===== config.mk =====
export PLATFORM = ihp-sg13g2
export DESIGN_NAME = wma_filter_mc
export DESIGN_NICKNAME = d
export VERILOG_FILES = /design/src/rtl/wma_filter_mc.sv
export SDC_FILE = /design/constraint.sdc
export NUM_CORES = 1
export LEC_CHECK = 0
export BUFFER_PORTS_ARGS = -buffer_cell sg13g2_buf_2
export CAP_MARGIN = 20
export CORE_MARGIN = 30
export CORE_UTILIZATION = 47
export DETAILED_ROUTE_END_ITERATION = 6
export MAX_ROUTING_LAYER = Metal4
export PLACE_DENSITY = 0.72
export SETUP_SLACK_MARGIN = 0.2
export SYNTH_ARGS = -nofsm -noshare
export SYNTH_HDL_FRONTEND = slang
export SYNTH_SLANG_ARGS = --single-unit

===== constraint.sdc =====
create_clock -name clk -period 3.3 [get_ports clk]
set_clock_uncertainty 0.1 [all_clocks]
set_input_delay 0.165 -clock clk [delete_from_list [all_inputs] [get_ports clk]]
set_output_delay 0.165 -clock clk [all_outputs]
set_load 0.005 [all_outputs]

===== src/rtl/wma_filter_mc.sv =====
// Multi-channel weighted moving average with a valid/ready handshake on both sides.
// Each accepted sample updates its channel's running average and produces one result one clock later.
module wma_filter_mc #(
  parameter int unsigned DATA_W = 8,
  parameter int unsigned NUM_CH = 4,
  parameter int unsigned W_IN   = 3,
  parameter int unsigned W_OUT  = 1,
  parameter int unsigned W_HIST = 1,
  localparam int unsigned CH_W  = (NUM_CH > 1) ? $clog2(NUM_CH) : 1
) (
  input  logic              clk,
  input  logic              rst_n,
  input  logic [DATA_W-1:0] t1,
  input  logic [DATA_W-1:0] t2,
  input  logic [NUM_CH-1:0] ch_clear,
  input  logic              in_valid,
  output logic              in_ready,
  input  logic [CH_W-1:0]   in_ch,
  input  logic [DATA_W-1:0] in_x,
  output logic              out_valid,
  input  logic              out_ready,
  output logic [CH_W-1:0]   out_ch,
  output logic [DATA_W-1:0] out_wma,
  output logic              out_inband
);

  localparam int unsigned NUM_W = DATA_W + 5;
  localparam int unsigned DEN_W = 5;

  logic [NUM_CH-1:0][DATA_W-1:0] wma;
  logic [NUM_CH-1:0]             primed;

  logic              accept;
  logic              ch_ok;
  logic              hist_ok;
  logic              in_band;
  logic [DEN_W-1:0]  w;
  logic [DEN_W-1:0]  denom;
  logic [NUM_W-1:0]  num;
  logic [DATA_W-1:0] cur_wma;
  logic [DATA_W-1:0] new_wma;

  // Single output register: a new sample may enter whenever the held result leaves.
  assign in_ready = !out_valid || out_ready;
  assign accept   = in_valid && in_ready;

  // Weight selection and average update for the offered sample.
  always_comb begin
    ch_ok   = 32'(in_ch) < NUM_CH;
    cur_wma = '0;
    hist_ok = 1'b0;
    if (ch_ok) begin
      cur_wma = wma[in_ch];
      // A clear landing on the accepted channel makes this sample the first one.
      hist_ok = primed[in_ch] && !ch_clear[in_ch];
    end
    in_band = (t1 <= in_x) && (in_x < t2);
    w       = in_band ? DEN_W'(W_IN) : DEN_W'(W_OUT);
    denom   = w + DEN_W'(W_HIST);
    num     = NUM_W'(w) * NUM_W'(in_x) + NUM_W'(W_HIST) * NUM_W'(cur_wma);
    new_wma = hist_ok ? DATA_W'(num / NUM_W'(denom)) : in_x;
  end

  // Per-channel history; written on the accept edge so back-to-back samples see it.
  always_ff @(posedge clk or negedge rst_n) begin
    if (!rst_n) begin
      wma    <= '0;
      primed <= '0;
    end else begin
      primed <= primed & ~ch_clear;
      if (accept && ch_ok) begin
        wma[in_ch]    <= new_wma;
        primed[in_ch] <= 1'b1;
      end
    end
  end

  // Result register; held stable while the consumer stalls.
  always_ff @(posedge clk or negedge rst_n) begin
    if (!rst_n) begin
      out_valid  <= 1'b0;
      out_ch     <= '0;
      out_wma    <= '0;
      out_inband <= 1'b0;
    end else if (accept && ch_ok) begin
      out_valid  <= 1'b1;
      out_ch     <= in_ch;
      out_wma    <= new_wma;
      out_inband <= in_band;
    end else if (out_ready) begin
      out_valid  <= 1'b0;
    end
  end

endmodule

Word-level counts from Yosys, hierarchy flattened:

Index checks and enable logic that the tools add are counted.

* bits of input ports: 34
* memory bits (writable): 0
* output and inout bits: 13
* latch bits: 0
* ROM bits: 0
* bits in registers: 48
* word-level logic and storage cells: 44
* memories kept: 0

* equal/unequal tests: 0
* order comparisons: 4
* divide/modulo/power cells: 1
* shift-type cells: 0
* reduce and logical (&&, ||, !) cells: 8
* mux-type cells: 16
* add/subtract/negate cells: 2
* $mul: 1
* bitwise operators: 3

Operators by type and width (count)
* $bwmux W32: 1
* $mux W8: 3
* $bmux W8 S2: 1
* $demux W8 S2: 1
* $div A13 B5 Y13: 1
* $add A10 B8 Y11: 1
* $mul A2 B8 Y10: 1
* $le A8 B8 Y1: 1
* $lt A8 B8 Y1: 1
* $mux W1: 5
* $and A4 B4 Y4: 1
* $bmux W1 S2: 2
* $logic_and A1 B1 Y1: 4
* $mux W4: 1
* $not A4 Y4: 1
* $or A4 B4 Y4: 1
* $add A2 B1 Y3 const B: 1
* $lt A2 B3 Y1 const B: 1
* $demux W1 S2: 1
* $ge A2 B1 Y1 const B: 1
* $logic_not A1 Y1: 2
* $mux W2: 1
* $reduce_bool A2 Y1: 1
* $logic_or A1 B1 Y1: 1

Logic depth before layout (Yosys ltp):

Gate-level depths: netlist of run 1.

* word-level depth: 8
* gate-level depth with buffers: 20

Least setup slack after synthesis of run 1:

Ideal clock, no wire load.

* path type: input to register
* from: input port in_x[5]
* to: register out_wma[6]
* slack: 613 ps
* arrival: 2469 ps
* required time: 3082 ps
* stages on the path: 18
* path through: buf_8 nand2b_2 a21oi_2 o21ai_1 nand4_1 buf_4 a221oi_1 buf_2 mux2_1 a221oi_1 a21oi_2 o21ai_1 a221oi_1 buf_4 mux2_1 or4_1 a22oi_1 mux2_1

* word-level cells in the longest chain between the ends: 7
* elaborated cells on any way between the ends: 9

RTL lines
* from (decl): RTL line 19 `input logic [DATA_W-1:0] in_x,`
* $le A8 B8 Y1 or $lt A8 B8 Y1 (tied branches): RTL line 57 `in_band = (t1 <= in_x) && (in_x < t2);`
* $logic_and A1 B1 Y1: RTL line 57
* $mux W2: RTL line 58 `w = in_band ? DEN_W'(W_IN) : DEN_W'(W_OUT);`
* $mul A2 B8 Y10: RTL line 60 `num = NUM_W'(w) * NUM_W'(in_x) + NUM_W'(W_HIST) * NUM_W'(cur_wma);`
* $add A10 B8 Y11: RTL line 60
* $div A13 B5 Y13 *: RTL line 61 `new_wma = hist_ok ? DATA_W'(num / NUM_W'(denom)) : in_x;`
* $mux W8 *: RTL line 61
* to (signal assigned): RTL line 88 `out_wma <= new_wma;`
* to (decl): RTL line 23 `output logic [DATA_W-1:0] out_wma,`

Mark *: on every way between the ends. The rest lies on a longest branch, timed or not.
A chain may end at the register's enable or synchronous reset.

Final worst setup path of run 1:

* from: input port in_x[5]
* to: register wma[30] (netlist bit)

* word-level cells in the longest chain between the ends: 8
* elaborated cells on any way between the ends: 10

RTL lines
* $le A8 B8 Y1 or $lt A8 B8 Y1 (tied branches): RTL line 57
* $logic_and A1 B1 Y1: RTL line 57
* $mux W2: RTL line 58
* $mul A2 B8 Y10: RTL line 60
* $add A10 B8 Y11: RTL line 60
* $div A13 B5 Y13 *: RTL line 61
* $mux W8 *: RTL line 61
* $bwmux W32 *: RTL line 72 `wma[in_ch] <= new_wma;`
* to (signal, indexed assignment): RTL line 72
* to (decl): RTL line 30 `logic [NUM_CH-1:0][DATA_W-1:0] wma;`

Marks and branches as above.

==> flow_metrics.py, run 1 <==
metrics = {
    "sta": {
        "tightest_slew_ps": 468,
        "min_period_ps": 2920,
        "fin_setup_tns_ps": 0,
        "rsz0062_at_grt": "false",
        "finalHoldViolCount": 0,
        "finalMaxSlewViolations": 0,
        "drv_fanout": 0,
        "period_share_pct": 88.4,
        "finalSetupViolCount": 0,
        "fmax_mhz": 343,
        "maxSlewHeadroom_pct": 81.3,
    },
    "die": {
        "dieHeight_um": 181,
        "die_area_um2": 32800,
        "fp.dieW_um": 181,
        "tapCellCount": 0,
        "rows": 31,
        "start_util_pct": 48.8,
        "io_pins": 47,
        "core_area_um2": 14100,
    },
    "worst_hold_path": {
        "min_path_type": "in2reg",
        "min_from": "ch_clear[1]",
        "whs_path_depth": 3,
        "hold_end": "primed[1]$_DFF_PN0_",
    },
    "power_and_ir_drop": {
        "comb_power_share_pct": 36.5,
        "ir_worst_vdd_mv": 4.28,
        "switchingPower_w": 0.000529,
        "power_leakage_nw": 455,
        "power.share.clock_pct": 11.4,
        "power.share.sequential_pct": 52.0,
        "power_w": 0.00190,
        "power_density_nw_per_um2": 255,
        "switching_share_pct": 27.9,
        "p_int_w": 0.00137,
    },
    "critical_path": {
        "cp-startpoint": "in_x[5]",
        "crit_family": "compound AO/OA/AOI/OAI gates",
        "arrival_ps": 2930,
        "critPathMaxFanout": 8,
        "r2r-end": "wma[30]$_DFFE_PN0P_",
        "path_cells": "buf_2 > nand2b_2 > a21oi_2 > nor4_2 > o21ai_1 > a221oi_1 > buf_2 > buf_1 > mux2_1 > nor2_1 > nand2_2 > o21ai_1 > a221oi_1 > buf_1 > buf_1 > a21o_1 > a221oi_1 > a22oi_1 > buf_4 > mux2_1",
        "r2r-start": "wma[21]$_DFFE_PN0P_",
        "worstSetupPathType": "in2reg",
        "end_kind": "register",
        "critical_path_required_ps": 3310,
        "slowest_stage": "a221oi_1",
        "slowest_delay_ps": 230,
        "cp_num_buf_inv": 6,
        "worstRegToRegCells": 17,
        "start_kind": "input port",
        "ff2ff_setup_slack_ps": 480,
    },
    "layout": {
        "areaGrowthSynthToFinish_pct": 7.90,
        "diodes": 0,
        "drive_gt1_share_pct": 13.4,
        "final_net_count": 558,
    },
    "synthesis": {
        "syn_inst": 450,
        "seq_area_frac_synth_pct": 34.1,
        "syn_avg_cell_area_um2": 15.3,
        "synth_fp_nets": 484,
        "ys_ff_latch": 48,
        "synth_warnings": 1,
        "syn_area_um2": 6890,
        "synth_cell_types": 35,
    },
    "global_routing": {
        "grt_pass1_wl_mm": 21.5,
        "grt_pass1_vias": 3480,
        "grt_antenna_before_repair": 0,
        "grt.total_usage_pct": 7.56,
        "grt_overflow_total": 0,
        "grt_max_degree": 9,
    },
    "drt": {
        "routed_wl_mm": 13.6,
        "post_drt_wl_per_cell_um": 26.0,
        "drt_iter0_drc": 233,
        "viasPerCell": 6.60,
        "vias": 3447,
        "first_pass_iters": 4,
        "ant_nets": 0,
        "drc": 0,
    },
    "clocking": {
        "cts_buffer_depth": 2,
        "cts_buffers": 9,
        "clkTransAtPathRegs_ps": 40,
        "cts_tree": "done",
        "htreeDepth": 3,
        "clock_latency_ps": 230,
        "clock_sinks": 48,
        "cts-root-buf": "buf_4",
    },
    "placement": {
        "place_congestion": 0.650,
        "dpl.hpwl_mm": 11.0,
        "port-buffer-count": 46,
    },
    "job": {
        "cap_violations": 0,
    },
    "outcome": {
        "status": "finished clean",
    },
}
## flip-flops by register name (all words and copies together), names as in the netlist
signal / count
out_wma: 8
out_valid: 1
wma: 32
out_inband: 1
out_ch: 2
primed: 4
## worst min-delay path, stage by stage
cell and delay [ps]:
buf_2 50, nand2b_1 70, nand2_1 50
## placed cells by master, fill, tap and decap left out, drive strengths merged, types with 16 or more instances in the layout
master    n
o21ai    46
dfrbpq   48
nor2     33
nand3    16
buf     106
a221oi   16
nand2b   18
a21oi    28
nand2    50
mux2     41
## power groups by stage
| stage | combinational, W | clock [W] | sequential [W] |
|---|---|---|---|
| after floorplan | 0.000535 | 0 | 0.000985 |
| after global placement | 0.000664 | 0 | 0.000994 |
| after detailed placement | 0.000678 | 0 | 0.000999 |
| after CTS | 0.000683 | 0.000221 | 0.000989 |
| after global routing | 0.000761 | 0.000238 | 0.000997 |
| final | 0.000693 | 0.000216 | 0.000987 |
## area by class of cell
type                            count  area, um2
Sequential cell                    48       2350
Fill cell                         811       6680
Multi-Input combinational cell    352       4050
Inverter                           15       88.9
Timing Repair Buffer               98        816
Clock buffer                        9        131
## cell usage after synthesis
library cell | n | share of area [%]
a21oi_2 | 3 | 0.63
nand2b_2 | 1 | 0.21
nand3_1 | 16 | 2.1
nand4_1 | 6 | 0.95
a21oi_1 | 25 | 3.3
nor2_1 | 33 | 3.5
nand2b_1 | 17 | 2.2
dfrbpq_1 | 48 | 34
and2_1 | 14 | 1.8
o21ai_1 | 46 | 6.1
xnor2_1 | 15 | 3.2
inv_2 | 4 | 0.42
nor4_2 | 1 | 0.32
a22oi_1 | 8 | 1.3
buf_1 | 17 | 1.8
buf_2 | 5 | 0.66
xor2_1 | 10 | 2.1
nand2_1 | 49 | 5.2
mux2_1 | 41 | 11
and3_1 | 9 | 1.7
nand3b_1 | 3 | 0.55
nor3_2 | 1 | 0.24
nor3_1 | 4 | 0.53
a21o_1 | 6 | 1.1
or2_1 | 5 | 0.66
nor2b_1 | 9 | 1.2
mux4_1 | 9 | 5.0
nor4_1 | 2 | 0.32
or3_1 | 1 | 0.18
buf_4 | 8 | 1.7
a221oi_1 | 16 | 3.4
inv_1 | 11 | 0.87
or4_1 | 1 | 0.21
nand2_2 | 1 | 0.16
buf_8 | 5 | 1.7
## through the flow
step	util, %	area (um2)	hold WS, ps	setup slack (ps)	instances
6_report	52.7	7440	47.9	383	522
5_1_grt	52.7	7440	30.5	226	522
4_1_cts	52.2	7370	2.81	403	516
3_5_place_dp	51.3	7240	177	164	507
3_3_place_gp	51.3	7240	173	271	507
2_1_floorplan	-	6890	162	613	450
## timing repair
item,in CTS,in global routing
gates resized for setup,0,0
setup buffers,0,5
hold buffers,0,1
setup endpoints to repair,0,7
endpoints found under the hold margin,0,1
## how the worst max path moves through the flow
stage                                  end  cells past startpoint
finish                 wma[30]$_DFFE_PN0P_                     20
global route        out_wma[6]$_DFFE_PN0P_                     20
CTS                    wma[30]$_DFFE_PN0P_                     17
floorplan           out_wma[6]$_DFFE_PN0P_                     18
detailed placement     wma[22]$_DFFE_PN0P_                     19
global placement    out_wma[6]$_DFFE_PN0P_                     17
## kinds of logic after synthesis
group | synth area share [%]
simple gates | 22.0
compound gates | 15.7
mux | 15.8
buf+inv | 7.14
flops | 34.1
xor+xnor | 5.27
## per-layer routing
| layer | wire length, um | vias up | GRT usage (%) |
|---|---|---|---|
| Metal2 | 6620 | 1571 | 12.8 |
| Metal3 | 6560 | 101 | 9.35 |
| Metal4 | 409 | 0 | 0 |
| Metal5 | 0 | - | - |
| Metal1 | - | 1775 | - |
Note: power is estimated with default switching activity, not from simulation.
==> run 2: changes to the inputs <==
==> constraint.sdc (replaced) <==
create_clock -name clk -period 3.3 [get_ports clk]
set_clock_uncertainty 0.1 [all_clocks]
set_input_delay 0 -clock clk [delete_from_list [all_inputs] [get_ports clk]]
set_output_delay 0 -clock clk [all_outputs]
set_load 0.005 [all_outputs]
==> run 2 against run 1 <==
Effect of this change:
- die area did not move
- via count rose by 0.49%
- clock power barely moved
- non-clock buffer count rose by 2
- fmax rose by 2.5%
- critical path type unchanged
- largest power group unchanged
==> flow_metrics.py, run 2 (same netlist as run 1, synthesis figures left out) <==
metrics = {
    "outcome": {
        "status": "finished clean",
    },
    "die": {
        "io_pins": 47,
        "rows": 31,
        "die_area_um2": 32800,
        "start_util_pct": 48.8,
        "fp.dieW_um": 181,
        "dieHeight_um": 181,
        "core_area_um2": 14100,
        "tapCellCount": 0,
    },
    "critical_path": {
        "critical_path_required_ps": 3310,
        "crit_family": "compound AO/OA/AOI/OAI gates",
        "slowest_stage": "nand4_1",
        "start_kind": "input port",
        "slowest_delay_ps": 250,
        "cp_common_cell": "a221oi_1",
        "critPathMaxFanout": 8,
        "arrival_ps": 2860,
        "end_kind": "register",
        "cp_num_buf_inv": 4,
        "worstSetupPathType": "in2reg",
        "ff2ff_setup_slack_ps": 490,
        "path_cells": "buf_2 > nand2b_2 > a21oi_2 > o21ai_1 > nand4_1 > a221oi_1 > buf_2 > buf_1 > mux2_1 > a221oi_1 > a21oi_2 > o21ai_1 > a221oi_1 > buf_1 > and3_1 > or4_1 > a22oi_1 > mux2_1",
    },
    "clocking": {
        "cts_tree": "done",
        "cts_buffer_depth": 2,
        "cts_buffers": 9,
        "cts-root-buf": "buf_4",
        "clock_sinks": 48,
        "clock_latency_ps": 230,
        "htreeDepth": 3,
        "clkTransAtPathRegs_ps": 40,
    },
    "drt": {
        "viasPerCell": 6.61,
        "post_drt_wl_per_cell_um": 26.1,
        "route.metal4.wl_um": 392,
        "first_pass_iters": 4,
        "drc": 0,
        "drt_iter0_drc": 196,
        "routed_wl_mm": 13.7,
        "wl_metal2_mm": 6.77,
        "ant_nets": 0,
        "vias": 3464,
        "metal3_length_mm": 6.51,
    },
    "power_and_ir_drop": {
        "power_density_nw_per_um2": 254,
        "ir_worst_vdd_mv": 2.09,
        "power_leakage_nw": 451,
    },
    "sta": {
        "fmax_mhz": 351,
        "drv_fanout": 0,
        "finalSetupViolCount": 0,
        "finalMaxSlewViolations": 0,
        "tightest_slew_ps": 523,
        "finalHoldViolCount": 0,
        "maxSlewHeadroom_pct": 79.1,
        "rsz0062_at_grt": "false",
        "fin_setup_tns_ps": 0,
        "min_period_ps": 2850,
        "period_share_pct": 86.3,
    },
    "placement": {
        "place_congestion": 0.673,
        "port-buffer-count": 46,
        "dpl.hpwl_mm": 11.1,
        "place_area_um2": 7220,
    },
    "layout": {
        "stdcell_area_um2": 7500,
        "most-common-layout-cells": "nand2_1, buf_2, dfrbpq_1",
        "largest_register": "wma",
        "final_net_count": 560,
        "diodes": 0,
        "drive_gt1_share_pct": 13.0,
        "areaGrowthSynthToFinish_pct": 8.77,
        "reg_top3": "wma: 32 flops, out_wma: 8 flops, primed: 4 flops",
        "largest_register_ffs": 32,
        "mostFrequentLayoutCell": "nand2_1",
    },
    "global_routing": {
        "grt_pass1_vias": 3549,
        "grt.total_usage_pct": 7.63,
        "grt_pass1_wl_mm": 22.1,
        "grt_max_degree": 9,
        "grt_overflow_total": 0,
        "grt_antenna_before_repair": 0,
    },
    "worst_hold_path": {
        "min_path_type": "in2reg",
    },
    "job": {
        "cap_violations": 0,
    },
}
[run 2: cell count changes in the layout (fill, tap and decap cells not counted)]
cell / previous run / this run
buf_2: 49 / 48
buf_4: 10 / 9
buf_1: 47 / 45
dlygate4sd3_1: 1 / 7
[run 2: cell type report]
type,count,area (um2)
Clock buffer,9,131
Fill cell,816,6620
Inverter,15,88.9
Multi-Input combinational cell,352,4050
Sequential cell,48,2350
Timing Repair Buffer,100,876
[run 2: final timing paths]
check | startpoint | endpoint | depth (start not counted)
max in group asynchronous | rst_n | wma[6]$_DFFE_PN0P_ | 5
worst min-delay path | in_ch[1] | out_ch[1]$_DFFE_PN0P_ | 3
min in group asynchronous | rst_n | out_valid$_DFFE_PN0P_ | 2
worst min register to register | out_wma[7]$_DFFE_PN0P_ | out_wma[7]$_DFFE_PN0P_ | 2
worst max-delay path | in_x[5] | out_wma[6]$_DFFE_PN0P_ | 18
worst max register to register | wma[27]$_DFFE_PN0P_ | out_wma[6]$_DFFE_PN0P_ | 14
[run 2: tightest hold or removal path, stage by stage]
cell,delay [ps]
buf_2,100
buf_1,140
mux2_1,140
[run 2: per-layer routing]
metal   part of all wire, %  track usage, %  vias to the layer above
Metal1                    -               -                     1781
Metal2                   50            13.2                     1603
Metal3                   48            9.22                       80
Metal4                  2.9          0.0398                        0
Metal5                    0               -                        -
[run 2: per-stage QoR]
stage	total power (W)	util, %	std cells	hold WS, ps	setup slack [ps]
CTS	0.00190	52.9	520	75.5	365
global route	0.00201	53.1	524	85.1	243
detailed placement	0.00168	51.1	504	89.9	140
global placement	0.00166	51.1	504	76.2	266
finish	0.00190	53.1	524	88.0	453
floorplan	0.00152	-	450	-16.9	778
[run 2: where the power goes]
part | total [W] | switching [W] | internal [W]
clock | 0.000218 | 0.000118 | 0.000100
sequential | 0.000989 | 0.0000425 | 0.000947
combinational | 0.000694 | 0.000374 | 0.000320
total | 0.00190 | 0.000534 | 0.00137
[run 2: what timing repair did]
item / in CTS / in global routing
resized for setup: 0 / 0
hold buffers: 7 / 0
endpoints found under the setup margin: 0 / 15
setup buffers: 0 / 4
hold endpoints to repair: 11 / 0
==> run 3: changes to the inputs <==
--- a/config.mk
+++ b/config.mk
@@ -11,7 +11,7 @@
 export CORE_UTILIZATION = 47
 export DETAILED_ROUTE_END_ITERATION = 6
 export MAX_ROUTING_LAYER = Metal4
-export PLACE_DENSITY = 0.72
+export PLACE_DENSITY_LB_ADDON = 0.08
 export SETUP_SLACK_MARGIN = 0.2
 export SYNTH_ARGS = -nofsm -noshare
 export SYNTH_HDL_FRONTEND = slang
==> constraint.sdc (replaced) <==
create_clock -name clk -period 3.3 [get_ports clk]
set_clock_uncertainty 0.1 [all_clocks]
set_input_delay 0.33 -clock clk [delete_from_list [all_inputs] [get_ports clk]]
set_output_delay 0.33 -clock clk [all_outputs]
set_load 0.005 [all_outputs]
==> run 3 against run 2 <==
Effect of this change:
- via count up 1.5%
- combinational power up 3.9%
- sequential share of layout area down 0.12 points
- total power up 1.5%
- clock power about the same
- cell count up 1.5%
- fmax down 0.26%
- non-clock buffer count up 8
- largest power group unchanged
==> flow_metrics.py, run 3 (same netlist as run 1, synthesis figures left out) <==
metrics = {
    "sta": {
        "rsz0062_at_grt": "false",
        "finalHoldViolCount": 0,
        "maxSlewHeadroom_pct": 76.3,
        "tightest_slew_ps": 594,
        "drv_fanout": 0,
        "min_period_ps": 2850,
        "worst_slack_ps": 446,
        "finalMaxSlewViolations": 0,
        "finalSetupViolCount": 0,
        "fmax_mhz": 350,
        "period_share_pct": 86.5,
        "fin_setup_tns_ps": 0,
    },
    "drt": {
        "route.metal4.wl_um": 337,
        "vias": 3517,
        "post_drt_wl_per_cell_um": 27.1,
        "wl_metal2_mm": 7.60,
        "drt_iter0_drc": 181,
        "viasPerCell": 6.61,
        "metal3_length_mm": 6.50,
        "routed_wl_mm": 14.4,
        "first_pass_iters": 6,
        "ant_nets": 0,
        "drc": 0,
    },
    "layout": {
        "diodes": 0,
        "drive_gt1_share_pct": 13.7,
        "most-common-layout-cells": "buf_1, buf_2, nand2_1",
        "mostFrequentLayoutCell": "buf_1",
        "reg_top3": "wma: 32 flops, out_wma: 8 flops, primed: 4 flops",
        "largest_register": "wma",
        "final_cells": 532,
        "areaGrowthSynthToFinish_pct": 9.19,
        "final_net_count": 568,
        "largest_register_ffs": 32,
    },
    "clocking": {
        "hold_buffers": 0,
        "cts_buffer_depth": 2,
        "clkTransAtPathRegs_ps": 50,
        "clock_sinks": 48,
        "cts_buffers": 9,
        "cts_tree": "done",
        "cts-root-buf": "buf_4",
        "htreeDepth": 3,
        "clock_latency_ps": 230,
    },
    "placement": {
        "placed_cells": 510,
        "dpl.hpwl_mm": 11.7,
        "place_congestion": 0.630,
        "port-buffer-count": 46,
        "pre_cts_ws_ps": 60.6,
    },
    "critical_path": {
        "critical_path_required_ps": 3310,
        "end_kind": "register",
        "start_kind": "input port",
        "arrival_ps": 2870,
        "critPathMaxFanout": 6,
        "worstSetupPathType": "in2reg",
    },
    "die": {
        "fp.dieW_um": 181,
        "core_area_um2": 14100,
        "dieHeight_um": 181,
        "io_pins": 47,
        "rows": 31,
        "die_area_um2": 32800,
        "tapCellCount": 0,
        "start_util_pct": 48.8,
    },
    "global_routing": {
        "grt_antenna_before_repair": 0,
        "grt.total_usage_pct": 8.04,
        "grt_pass1_vias": 3595,
        "grt_overflow_total": 0,
        "grt_max_degree": 9,
        "grt_pass1_wl_mm": 22.6,
    },
    "outcome": {
        "status": "finished clean",
    },
    "power_and_ir_drop": {
        "power_density_nw_per_um2": 256,
        "ir_worst_vdd_mv": 2.29,
        "power_w": 0.00193,
        "power_leakage_nw": 446,
    },
    "worst_hold_path": {
        "min_path_type": "in2reg",
    },
    "job": {
        "cap_violations": 0,
    },
}
[run 3: routing by layer]
| metal | part of all wire, % | global-route usage (%) | vias up |
|---|---|---|---|
| Metal2 | 53 | 14.4 | 1622 |
| Metal4 | 2.3 | 0.0398 | 0 |
| Metal1 | - | - | 1805 |
| Metal5 | 0 | - | - |
| Metal3 | 45 | 9.33 | 90 |
[run 3: path summary, 6_finish.rpt]
path | start | end | cells after the start | slack [ps]
setup reg to reg | wma[11]$_DFFE_PN0P_ | out_wma[4]$_DFFE_PN0P_ | 14 | 620
setup / recovery | in_x[5] | wma[5]$_DFFE_PN0P_ | 18 | 450
max in group asynchronous | rst_n | out_wma[2]$_DFFE_PN0P_ | 3 | 2290
min in group asynchronous | rst_n | primed[0]$_DFF_PN0_ | 1 | 250
hold / removal | in_valid | out_valid$_DFFE_PN0P_ | 2 | 170
hold reg to reg | wma[13]$_DFFE_PN0P_ | wma[13]$_DFFE_PN0P_ | 2 | 180
[run 3: where the power goes]
part | switching [W] | internal, W
Combinational | 0.000385 | 0.000336
Clock | 0.000120 | 0.000100
Sequential | 0.0000410 | 0.000947
Total | 0.000546 | 0.00138
[run 3: stage by stage]
step | util (%) | cell area [um2] | hold WS, ps
global route | 53.3 | 7520 | 166
floorplan | - | 6890 | 162
finish | 53.3 | 7520 | 172
detailed placement | 51.6 | 7280 | 177
CTS | 52.5 | 7420 | 159
global placement | 51.6 | 7280 | 172
[run 3: layout make-up]
class | instances | area [um2]
Inverter | 15 | 88.9
Multi-Input combinational cell | 352 | 4050
Fill cell | 832 | 6590
Clock buffer | 9 | 131
Timing Repair Buffer | 108 | 905
Sequential cell | 48 | 2350
[run 3: critical path, cell delays in order]
cell and delay, ps:
buf_2 80, nand2b_2 100, a21oi_2 80, nor4_2 140, o21ai_1 170, a221oi_1 190
buf_2 130, mux2_1 220, a221oi_1 220, a21oi_2 150, o21ai_1 180, a221oi_1 150
buf_2 130, and2_1 100, xnor2_1 110, a221oi_1 120, buf_1 170, a21oi_1 90
[run 3: what timing repair did]
item                                    in CTS  in global routing
gates resized for setup                      0                  1
setup buffers                                0                 13
endpoints found under the setup margin       0                 20
